<file path="src/rtl/fft_axi_burst_slave_if.sv">
// AXI4 burst channel bundle between the interconnect (master) and the FFT sample RAM slave.
interface fft_axi_burst_slave_if #(
   parameter int SAMPLE_W = 16,
   parameter int DATA_W   = 32,
   parameter int ADDR_W   = 12,
   parameter int ID_W     = 2
);
   logic [ADDR_W-1:0]     AWADDR;
   logic [7:0]            AWLEN;
   logic [2:0]            AWSIZE;
   logic [1:0]            AWBURST;
   logic [ID_W-1:0]       AWID;
   logic                  AWVALID;
   logic                  AWREADY;

   logic [ADDR_W-1:0]     ARADDR;
   logic [7:0]            ARLEN;
   logic [2:0]            ARSIZE;
   logic [1:0]            ARBURST;
   logic [ID_W-1:0]       ARID;
   logic                  ARVALID;
   logic                  ARREADY;

   logic [SAMPLE_W-1:0]   WDATA;
   logic [SAMPLE_W/8-1:0] WSTRB;
   logic                  WLAST;
   logic                  WVALID;
   logic                  WREADY;

   logic                  BVALID;
   logic [ID_W-1:0]       BID;
   logic [1:0]            BRESP;
   logic                  BREADY;

   logic [DATA_W-1:0]     RDATA;
   logic [ID_W-1:0]       RID;
   logic [1:0]            RRESP;
   logic                  RLAST;
   logic                  RVALID;
   logic                  RREADY;

   modport slave (
      input  AWADDR, AWLEN, AWSIZE, AWBURST, AWID, AWVALID,
      input  ARADDR, ARLEN, ARSIZE, ARBURST, ARID, ARVALID,
      input  WDATA, WSTRB, WLAST, WVALID, BREADY, RREADY,
      output AWREADY, ARREADY, WREADY, BVALID, BID, BRESP,
      output RDATA, RID, RRESP, RLAST, RVALID
   );

   modport master (
      output AWADDR, AWLEN, AWSIZE, AWBURST, AWID, AWVALID,
      output ARADDR, ARLEN, ARSIZE, ARBURST, ARID, ARVALID,
      output WDATA, WSTRB, WLAST, WVALID, BREADY, RREADY,
      input  AWREADY, ARREADY, WREADY, BVALID, BID, BRESP,
      input  RDATA, RID, RRESP, RLAST, RVALID
   );
endinterface

</file>
<file path="src/rtl/fft_axi_burst_slave.sv">
// AXI4 burst slave loading/unloading the FFT sample RAM (FIXED/INCR/WRAP, SLVERR on illegal bursts).
// Latency: W beat writes RAM in its handshake cycle; R beat every 2 cycles (RAM read, then RVALID).
// Backpressure: B and R held stable until BREADY/RREADY; no new address accepted outside IDLE.
module fft_axi_burst_slave #(
   parameter int SAMPLE_W = 16,
   parameter int DATA_W   = 32,
   parameter int ADDR_W   = 12,
   parameter int ID_W     = 2
) (
   input  logic                i_clk,
   input  logic                i_rstn,
   fft_axi_burst_slave_if.slave axi,
   output logic                o_ram_we,
   output logic                o_ram_re,
   output logic [ADDR_W-1:0]   o_ram_idx,
   output logic [SAMPLE_W-1:0] o_ram_wdata,
   input  logic [DATA_W-1:0]   i_ram_rdata,
   input  logic                i_calc_end,
   output logic                o_data_loaded
);
   localparam int W_MAX = $clog2(SAMPLE_W/8);
   localparam int R_MAX = $clog2(DATA_W/8);

   typedef enum logic [2:0] {S_IDLE, S_WDATA, S_WRESP, S_RREQ, S_RDATA} state_t;

   state_t              state_q, state_d;
   logic [ADDR_W-1:0]   addr_q;
   logic [7:0]          len_q, beat_q;
   logic [2:0]          size_q;
   logic [1:0]          burst_q;
   logic [ID_W-1:0]     id_q;
   logic                err_q, rd_first;
   logic [DATA_W-1:0]   rdata_q, rd_fresh;

   function automatic logic req_err(input logic [ADDR_W-1:0] a, input logic [7:0] len,
                                    input logic [2:0] size, input logic [1:0] burst, input int max_size);
      logic wrap_bad, unaligned;
      wrap_bad  = (burst == 2'b10) && !(len == 8'd1 || len == 8'd3 || len == 8'd7 || len == 8'd15);
      unaligned = ((32'(a) & ((32'd1 << size) - 32'd1)) != 32'd0);
      return (burst == 2'b11) || wrap_bad || (int'(size) > max_size) || unaligned;
   endfunction

   function automatic logic [ADDR_W-1:0] next_addr(input logic [ADDR_W-1:0] a, input logic [7:0] len,
                                                   input logic [2:0] size, input logic [1:0] burst);
      logic [31:0] step, mask, sum;
      step = 32'd1 << size;
      mask = ((32'(len) + 32'd1) << size) - 32'd1;
      case (burst)
         2'b01:   sum = 32'(a) + step;
         2'b10:   sum = (32'(a) & ~mask) | ((32'(a) + step) & mask);
         default: sum = 32'(a);
      endcase
      return sum[ADDR_W-1:0];
   endfunction

   // Handshakes are decoded from state and inputs only, so no combinational loop via the READY outputs.
   wire aw_hs     = (state_q == S_IDLE) && axi.AWVALID;
   wire ar_hs     = (state_q == S_IDLE) && axi.ARVALID && i_calc_end && !axi.AWVALID;
   wire w_hs      = (state_q == S_WDATA) && axi.WVALID;
   wire b_hs      = (state_q == S_WRESP) && axi.BREADY;
   wire r_hs      = (state_q == S_RDATA) && axi.RREADY;
   wire last_beat = (beat_q == len_q);
   wire wlast_bad = w_hs && (axi.WLAST != last_beat);

   always_ff @(posedge i_clk or negedge i_rstn) begin
      if (!i_rstn) state_q <= S_IDLE;
      else         state_q <= state_d;
   end

   always_comb begin
      state_d = state_q;
      case (state_q)
         S_IDLE:  if (aw_hs) state_d = S_WDATA;
                  else if (ar_hs) state_d = S_RREQ;
         S_WDATA: if (w_hs && last_beat) state_d = S_WRESP;
         S_WRESP: if (b_hs) state_d = S_IDLE;
         S_RREQ:  state_d = S_RDATA;
         S_RDATA: if (r_hs) state_d = last_beat ? S_IDLE : S_RREQ;
         default: state_d = S_IDLE;
      endcase
   end

   always_ff @(posedge i_clk or negedge i_rstn) begin
      if (!i_rstn) begin
         addr_q   <= '0;
         len_q    <= '0;
         size_q   <= '0;
         burst_q  <= '0;
         id_q     <= '0;
         err_q    <= 1'b0;
         beat_q   <= '0;
         rdata_q  <= '0;
         rd_first <= 1'b0;
      end else begin
         rd_first <= (state_q == S_RREQ);
         if (aw_hs) begin
            addr_q  <= axi.AWADDR;
            len_q   <= axi.AWLEN;
            size_q  <= axi.AWSIZE;
            burst_q <= axi.AWBURST;
            id_q    <= axi.AWID;
            err_q   <= req_err(axi.AWADDR, axi.AWLEN, axi.AWSIZE, axi.AWBURST, W_MAX);
            beat_q  <= '0;
         end else if (ar_hs) begin
            addr_q  <= axi.ARADDR;
            len_q   <= axi.ARLEN;
            size_q  <= axi.ARSIZE;
            burst_q <= axi.ARBURST;
            id_q    <= axi.ARID;
            err_q   <= req_err(axi.ARADDR, axi.ARLEN, axi.ARSIZE, axi.ARBURST, R_MAX);
            beat_q  <= '0;
         end else if (w_hs) begin
            err_q  <= err_q | wlast_bad;
            beat_q <= beat_q + 8'd1;
            addr_q <= next_addr(addr_q, len_q, size_q, burst_q);
         end else if (r_hs && !last_beat) begin
            beat_q <= beat_q + 8'd1;
            addr_q <= next_addr(addr_q, len_q, size_q, burst_q);
         end
         if (rd_first) rdata_q <= rd_fresh;
      end
   end

   // RAM data arrives in the first RDATA cycle: forward it then, hold the captured copy while stalled.
   assign rd_fresh = err_q ? '0 : i_ram_rdata;

   always_comb begin
      axi.AWREADY   = (state_q == S_IDLE) && i_rstn;
      axi.ARREADY   = (state_q == S_IDLE) && i_rstn && i_calc_end && !axi.AWVALID;
      axi.WREADY    = 1'b0;
      axi.BVALID    = 1'b0;
      axi.BID       = '0;
      axi.BRESP     = 2'b00;
      axi.RVALID    = 1'b0;
      axi.RID       = '0;
      axi.RRESP     = 2'b00;
      axi.RLAST     = 1'b0;
      axi.RDATA     = rd_first ? rd_fresh : rdata_q;
      o_ram_we      = 1'b0;
      o_ram_re      = 1'b0;
      o_ram_idx     = '0;
      o_ram_wdata   = '0;
      o_data_loaded = 1'b0;
      case (state_q)
         S_WDATA: begin
            axi.WREADY  = 1'b1;
            o_ram_idx   = addr_q >> size_q;
            o_ram_wdata = axi.WDATA;
            o_ram_we    = w_hs && !err_q && !wlast_bad && (&axi.WSTRB);
         end
         S_WRESP: begin
            axi.BVALID    = 1'b1;
            axi.BID       = id_q;
            axi.BRESP     = err_q ? 2'b10 : 2'b00;
            o_data_loaded = axi.BREADY && !err_q;
         end
         S_RREQ: begin
            o_ram_idx = addr_q >> size_q;
            o_ram_re  = !err_q;
         end
         S_RDATA: begin
            axi.RVALID = 1'b1;
            axi.RID    = id_q;
            axi.RRESP  = err_q ? 2'b10 : 2'b00;
            axi.RLAST  = last_beat;
         end
         default: ;
      endcase
   end
endmodule

</file>
<file path="src/flat_wrapper.sv">
// flat-port wrapper written by rule: the top's interface ports become plain ports
module fft_axi_burst_slave_flat 
#(
   parameter int SAMPLE_W = 16,
   parameter int DATA_W   = 32,
   parameter int ADDR_W   = 12,
   parameter int ID_W     = 2
)
  (i_clk, i_rstn, o_ram_we, o_ram_re, o_ram_idx, o_ram_wdata, i_ram_rdata, i_calc_end, o_data_loaded, axi_AWADDR, axi_AWLEN, axi_AWSIZE, axi_AWBURST, axi_AWID, axi_AWVALID, axi_ARADDR, axi_ARLEN, axi_ARSIZE, axi_ARBURST, axi_ARID, axi_ARVALID, axi_WDATA, axi_WSTRB, axi_WLAST, axi_WVALID, axi_BREADY, axi_RREADY, axi_AWREADY, axi_ARREADY, axi_WREADY, axi_BVALID, axi_BID, axi_BRESP, axi_RDATA, axi_RID, axi_RRESP, axi_RLAST, axi_RVALID);
  fft_axi_burst_slave_if #(.SAMPLE_W(SAMPLE_W), .DATA_W(DATA_W), .ADDR_W(ADDR_W), .ID_W(ID_W)) axi_i ();
  input  logic i_clk;
  input  logic i_rstn;
  output logic o_ram_we;
  output logic o_ram_re;
  output logic [ADDR_W-1:0] o_ram_idx;
  output logic [SAMPLE_W-1:0] o_ram_wdata;
  input  logic [DATA_W-1:0] i_ram_rdata;
  input  logic i_calc_end;
  output logic o_data_loaded;
  input wire logic [$bits(axi_i.AWADDR)-1:0] axi_AWADDR;
  input wire logic [$bits(axi_i.AWLEN)-1:0] axi_AWLEN;
  input wire logic [$bits(axi_i.AWSIZE)-1:0] axi_AWSIZE;
  input wire logic [$bits(axi_i.AWBURST)-1:0] axi_AWBURST;
  input wire logic [$bits(axi_i.AWID)-1:0] axi_AWID;
  input wire logic [$bits(axi_i.AWVALID)-1:0] axi_AWVALID;
  input wire logic [$bits(axi_i.ARADDR)-1:0] axi_ARADDR;
  input wire logic [$bits(axi_i.ARLEN)-1:0] axi_ARLEN;
  input wire logic [$bits(axi_i.ARSIZE)-1:0] axi_ARSIZE;
  input wire logic [$bits(axi_i.ARBURST)-1:0] axi_ARBURST;
  input wire logic [$bits(axi_i.ARID)-1:0] axi_ARID;
  input wire logic [$bits(axi_i.ARVALID)-1:0] axi_ARVALID;
  input wire logic [$bits(axi_i.WDATA)-1:0] axi_WDATA;
  input wire logic [$bits(axi_i.WSTRB)-1:0] axi_WSTRB;
  input wire logic [$bits(axi_i.WLAST)-1:0] axi_WLAST;
  input wire logic [$bits(axi_i.WVALID)-1:0] axi_WVALID;
  input wire logic [$bits(axi_i.BREADY)-1:0] axi_BREADY;
  input wire logic [$bits(axi_i.RREADY)-1:0] axi_RREADY;
  output wire logic [$bits(axi_i.AWREADY)-1:0] axi_AWREADY;
  output wire logic [$bits(axi_i.ARREADY)-1:0] axi_ARREADY;
  output wire logic [$bits(axi_i.WREADY)-1:0] axi_WREADY;
  output wire logic [$bits(axi_i.BVALID)-1:0] axi_BVALID;
  output wire logic [$bits(axi_i.BID)-1:0] axi_BID;
  output wire logic [$bits(axi_i.BRESP)-1:0] axi_BRESP;
  output wire logic [$bits(axi_i.RDATA)-1:0] axi_RDATA;
  output wire logic [$bits(axi_i.RID)-1:0] axi_RID;
  output wire logic [$bits(axi_i.RRESP)-1:0] axi_RRESP;
  output wire logic [$bits(axi_i.RLAST)-1:0] axi_RLAST;
  output wire logic [$bits(axi_i.RVALID)-1:0] axi_RVALID;
  assign axi_i.AWADDR = axi_AWADDR;
  assign axi_i.AWLEN = axi_AWLEN;
  assign axi_i.AWSIZE = axi_AWSIZE;
  assign axi_i.AWBURST = axi_AWBURST;
  assign axi_i.AWID = axi_AWID;
  assign axi_i.AWVALID = axi_AWVALID;
  assign axi_i.ARADDR = axi_ARADDR;
  assign axi_i.ARLEN = axi_ARLEN;
  assign axi_i.ARSIZE = axi_ARSIZE;
  assign axi_i.ARBURST = axi_ARBURST;
  assign axi_i.ARID = axi_ARID;
  assign axi_i.ARVALID = axi_ARVALID;
  assign axi_i.WDATA = axi_WDATA;
  assign axi_i.WSTRB = axi_WSTRB;
  assign axi_i.WLAST = axi_WLAST;
  assign axi_i.WVALID = axi_WVALID;
  assign axi_i.BREADY = axi_BREADY;
  assign axi_i.RREADY = axi_RREADY;
  assign axi_AWREADY = axi_i.AWREADY;
  assign axi_ARREADY = axi_i.ARREADY;
  assign axi_WREADY = axi_i.WREADY;
  assign axi_BVALID = axi_i.BVALID;
  assign axi_BID = axi_i.BID;
  assign axi_BRESP = axi_i.BRESP;
  assign axi_RDATA = axi_i.RDATA;
  assign axi_RID = axi_i.RID;
  assign axi_RRESP = axi_i.RRESP;
  assign axi_RLAST = axi_i.RLAST;
  assign axi_RVALID = axi_i.RVALID;
  fft_axi_burst_slave #(.SAMPLE_W(SAMPLE_W), .DATA_W(DATA_W), .ADDR_W(ADDR_W), .ID_W(ID_W)) u_core (.i_clk(i_clk), .i_rstn(i_rstn), .axi(axi_i), .o_ram_we(o_ram_we), .o_ram_re(o_ram_re), .o_ram_idx(o_ram_idx), .o_ram_wdata(o_ram_wdata), .i_ram_rdata(i_ram_rdata), .i_calc_end(i_calc_end), .o_data_loaded(o_data_loaded));
endmodule
</file>
<file path="config.mk">
export PLATFORM = asap7
export DESIGN_NAME = fft_axi_burst_slave_flat
export DESIGN_NICKNAME = d
export VERILOG_FILES = /design/src/rtl/fft_axi_burst_slave_if.sv /design/src/rtl/fft_axi_burst_slave.sv /design/src/flat_wrapper.sv
export SDC_FILE = /design/constraint.sdc
export NUM_CORES = 1
export LEC_CHECK = 0
export ABC_CLOCK_PERIOD_IN_PS = 1010
export BUFFER_PORTS_ARGS = -buffer_cell BUFx2_ASAP7_75t_R
export CAP_MARGIN = 30
export CELL_PAD_IN_SITES_DETAIL_PLACEMENT = 1
export CELL_PAD_IN_SITES_GLOBAL_PLACEMENT = 1
export CORE_ASPECT_RATIO = 1.75
export CORE_UTILIZATION = 30
export CORNER = TC
export DETAILED_ROUTE_END_ITERATION = 6
export PLACE_DENSITY = 0.6
export SYNTH_ARGS = -nofsm -noshare
export SYNTH_HDL_FRONTEND = slang
export SYNTH_SLANG_ARGS = --single-unit
</file>
<file path="constraint.sdc">
# times in ps, capacitances in fF
create_clock -name i_clk -period 1010 [get_ports i_clk]
set_input_delay 0 -clock i_clk [delete_from_list [all_inputs] [get_ports i_clk]]
set_output_delay 0 -clock i_clk [all_outputs]
set_load 2 [all_outputs]
</file>
==> reports/metrics.cfg <==
[timing]
tightest_slew_ps=242
max_clock_freq_mhz=1560
holdWs_ps=2.24
slew_violations=0
grt_setup_unrepaired=no
fin_skew_ps=3.43
setup_tns_ps=0
finalSetupViolCount=0
hold_viol_final=0
fin_crit_ps=642
period_share=0.635
slew_headroom=0.242

[critical_path]
end_kind=flip-flop
crit_type=flip-flop to flip-flop
startpoint_type=flip-flop
cp_max_fo=38
critPathRequiredTime_ps=1049
cp.arrival_ps=680

[outcome]
outcome=finished, final reports clean

[power_and_ir_drop]
powerDensity_nw_per_um2=7230
vdd_drop_max_uv=1350
total_power_mw=0.901
power_leakage_nw=94.2

[global_route]
globalRoute.totalOverflow=0
grt_usage=0.0950
grt_pass1_vias=8143
grt_max_degree=67
grt_pass1_wl_um=4520

[floorplan]
die_w_um=15.2
die-area_sq_um=381
rows=85
fp.dieH_um=25.1
core_sq_um=301
initial_core_util=0.304
boundaryPins=190

[clock_tree]
clock-sinks=72
htree_levels=3
insertion_delay_ps=57
cts_tree=done
clk_pin_slew_ps=18
numCtsBuffers=9
cts-resized-gates=0
clockRootBuffer=BUFx8
clockBufferDepth=2

[finish]
fin_nets=1213
final_layout_size_suffix_gt1_frac=0.525
fin_area_sq_um=125
syn_to_final_growth_pct=36.4
final_util=0.414
diodes=0

[routing]
route.vias.total=8193
drtAntennaViolNets=0
dr.pass1.iters=4
drtIter0Drc=127
routed_wl_um=2980
vias_per_cell=6.44
post_drt_wl_per_cell_um=2.34
drc=0

[yosys]
ys_warn_count=1
async_flop_share=1.00
syn_area_sq_um=91.4
syn_inst=700
syn_area_per_cell_sq_um=0.131
synth.distinct_cells=43
seq_area_frac_synth=0.298
ys_ff_latch=72
synth_flop_cell=DFFASRHQNx1

[place]
routabilityCongestion=0.569
io_buffer_count=187
dpl_cell_area_sq_um=109
hpwl_um=2210

[flow_run]
cap_viol_max_count=0

[worst_hold_path]
min_path_type=primary input to flip-flop

==> synthesized netlist by cell type (5+ instances only) <==
| cell type | number | area share |
|---|---|---|
| AO221x1 | 8 | 0.013 |
| AOI22x1 | 6 | 0.0096 |
| AND4x1 | 10 | 0.011 |
| AO22x1 | 35 | 0.050 |
| AOI21x1 | 21 | 0.027 |
| OR3x1 | 33 | 0.032 |
| BUFx2 | 54 | 0.043 |
| OA21x2 | 40 | 0.045 |
| AND3x1 | 26 | 0.025 |
| OA31x2 | 5 | 0.012 |
| NOR2x1 | 24 | 0.023 |
| OAI21x1 | 17 | 0.022 |
| AND2x2 | 43 | 0.041 |
| AOI211x1 | 9 | 0.017 |
| DFFASRHQNx1 | 72 | 0.30 |
| OR4x1 | 11 | 0.012 |
| OA211x2 | 23 | 0.029 |
| NAND2x1 | 29 | 0.028 |
| OAI22x1 | 9 | 0.014 |
| OA22x2 | 11 | 0.018 |
| XNOR2x2 | 30 | 0.053 |
| AO21x1 | 52 | 0.050 |
| AO211x2 | 5 | 0.013 |
| AO32x1 | 5 | 0.0064 |
| INVx1 | 68 | 0.033 |
| OR2x2 | 16 | 0.015 |
| NOR3x1 | 5 | 0.0088 |
==> worst max-delay path, cell delays in order (launching register included) <==
cell         delay (ps)
DFFASRHQNx1          55
BUFx3                52
INVx1                99
OR3x1                62
FAx1                 43
INVx1                36
OR3x1                39
AO21x1               22
OA21x2               28
AO21x1               30
AO21x1               35
OR3x1                33
AO221x1              32
AOI21x1              13
BUFx2                21
==> per-stage QoR <==
stage          worst slack, ps  cells
2_1_floorplan              457    772
3_3_place_gp               394   1073
3_5_place_dp               385   1073
4_1_cts                    371   1271
5_1_grt                    348   1272
6_report                   368   1272
==> cell type report <==
class,instances,area [sq um]
Clock buffer,10,1.75
Clock inverter,5,0.510
Fill cell,2026,176
Inverter,68,2.97
Multi-Input combinational cell,497,56.3
Sequential cell,72,27.3
Tap cell,170,4.96
Tie cell,74,3.24
Timing Repair Buffer,376,27.7
==> sequential cells by signal, indices dropped and copies added, names as in the netlist, 2 cells and up <==
name and cells:
u_core.beat_q 8, u_core.state_q 3, u_core.burst_q 2, u_core.id_q 2, u_core.addr_q 12, u_core.size_q 3
u_core.rdata_q 32, u_core.len_q 8
==> cells in the final DEF (no fill, tap or decap), types with 2 or more instances in the layout <==
master         n
BUFx2        370
DFFASRHQNx1   72
TIEHIx1       72
INVx1         68
AO21x1        52
AND2x2        43
OA21x2        40
AO22x1        35
OR3x1         33
XNOR2x2       30
NAND2x1       29
AND3x1        26
NOR2x1        24
OA211x2       23
AOI21x1       21
OAI21x1       17
OR2x2         16
OA22x2        11
OR4x1         11
AND4x1        10
BUFx8         10
AOI211x1       9
OAI22x1        9
AO221x1        8
AOI22x1        6
AO32x1         5
NOR3x1         5
AO211x2        5
OA31x2         5
BUFx3          5
AO31x2         4
OR5x1          3
XOR2x2         3
MAJx2          3
INVx6          3
AOI221x1       2
NAND3x1        2
FAx1           2
TIELOx1        2
==> kinds of logic (layout without fill, tap and decap cells) <==
kind of cell	count (synthesis)	in the layout	share of synthesized area
other	2	74	0.000957
XOR/XNOR	33	33	0.0579
AND/OR/NAND/NOR	205	205	0.207
adder cells (fa/ha/maj)	5	5	0.00877
buffers and inverters	129	459	0.0848
flip-flops	72	72	0.298
AO/OA/AOI/OAI	254	254	0.342
==> report_power, final <==
group	switching (mW)	internal, mW
sequential	0.0548	0.129
clock	0.0358	0.0366
combinational	0.317	0.327
==> metal layers <==
layer | GRT usage | vias to the layer above | wire length, um
M1 | - | 3207 | -
M2 | 0.174 | 4534 | 971
M3 | 0.223 | 337 | 1680
M4 | 0.0167 | 115 | 154
M5 | 0.0413 | 0 | 170
M6 | 0 | 0 | 0
M7 | 0 | - | 0
==> path summary, 6_finish.rpt <==
check | from | slack (ps) | endpoint | cells past startpoint
setup / recovery | u_core.size_q[2]$_DFFE_PN0P_ | 368 | u_core.addr_q[10]$_DFFE_PN0P_ | 14
hold / removal | axi_ARADDR[3] | 2 | u_core.addr_q[3]$_DFFE_PN0P_ | 5
setup reg to reg | u_core.size_q[2]$_DFFE_PN0P_ | 368 | u_core.addr_q[10]$_DFFE_PN0P_ | 14
hold reg to reg | u_core.beat_q[5]$_DFFE_PN0P_ | 69 | u_core.beat_q[5]$_DFFE_PN0P_ | 1
max in group asynchronous | i_rstn | 904 | u_core.rdata_q[17]$_DFF_PN0_ | 6
min in group asynchronous | i_rstn | 6 | u_core.rdata_q[20]$_DFF_PN0_ | 5
==> timing repair <==
item | 4_1_cts | 5_1_grt
hold endpoints to repair | 67 | 0
hold buffers | 183 | 0
setup buffers | 0 | 0
Power figures use the tool's default switching activity.
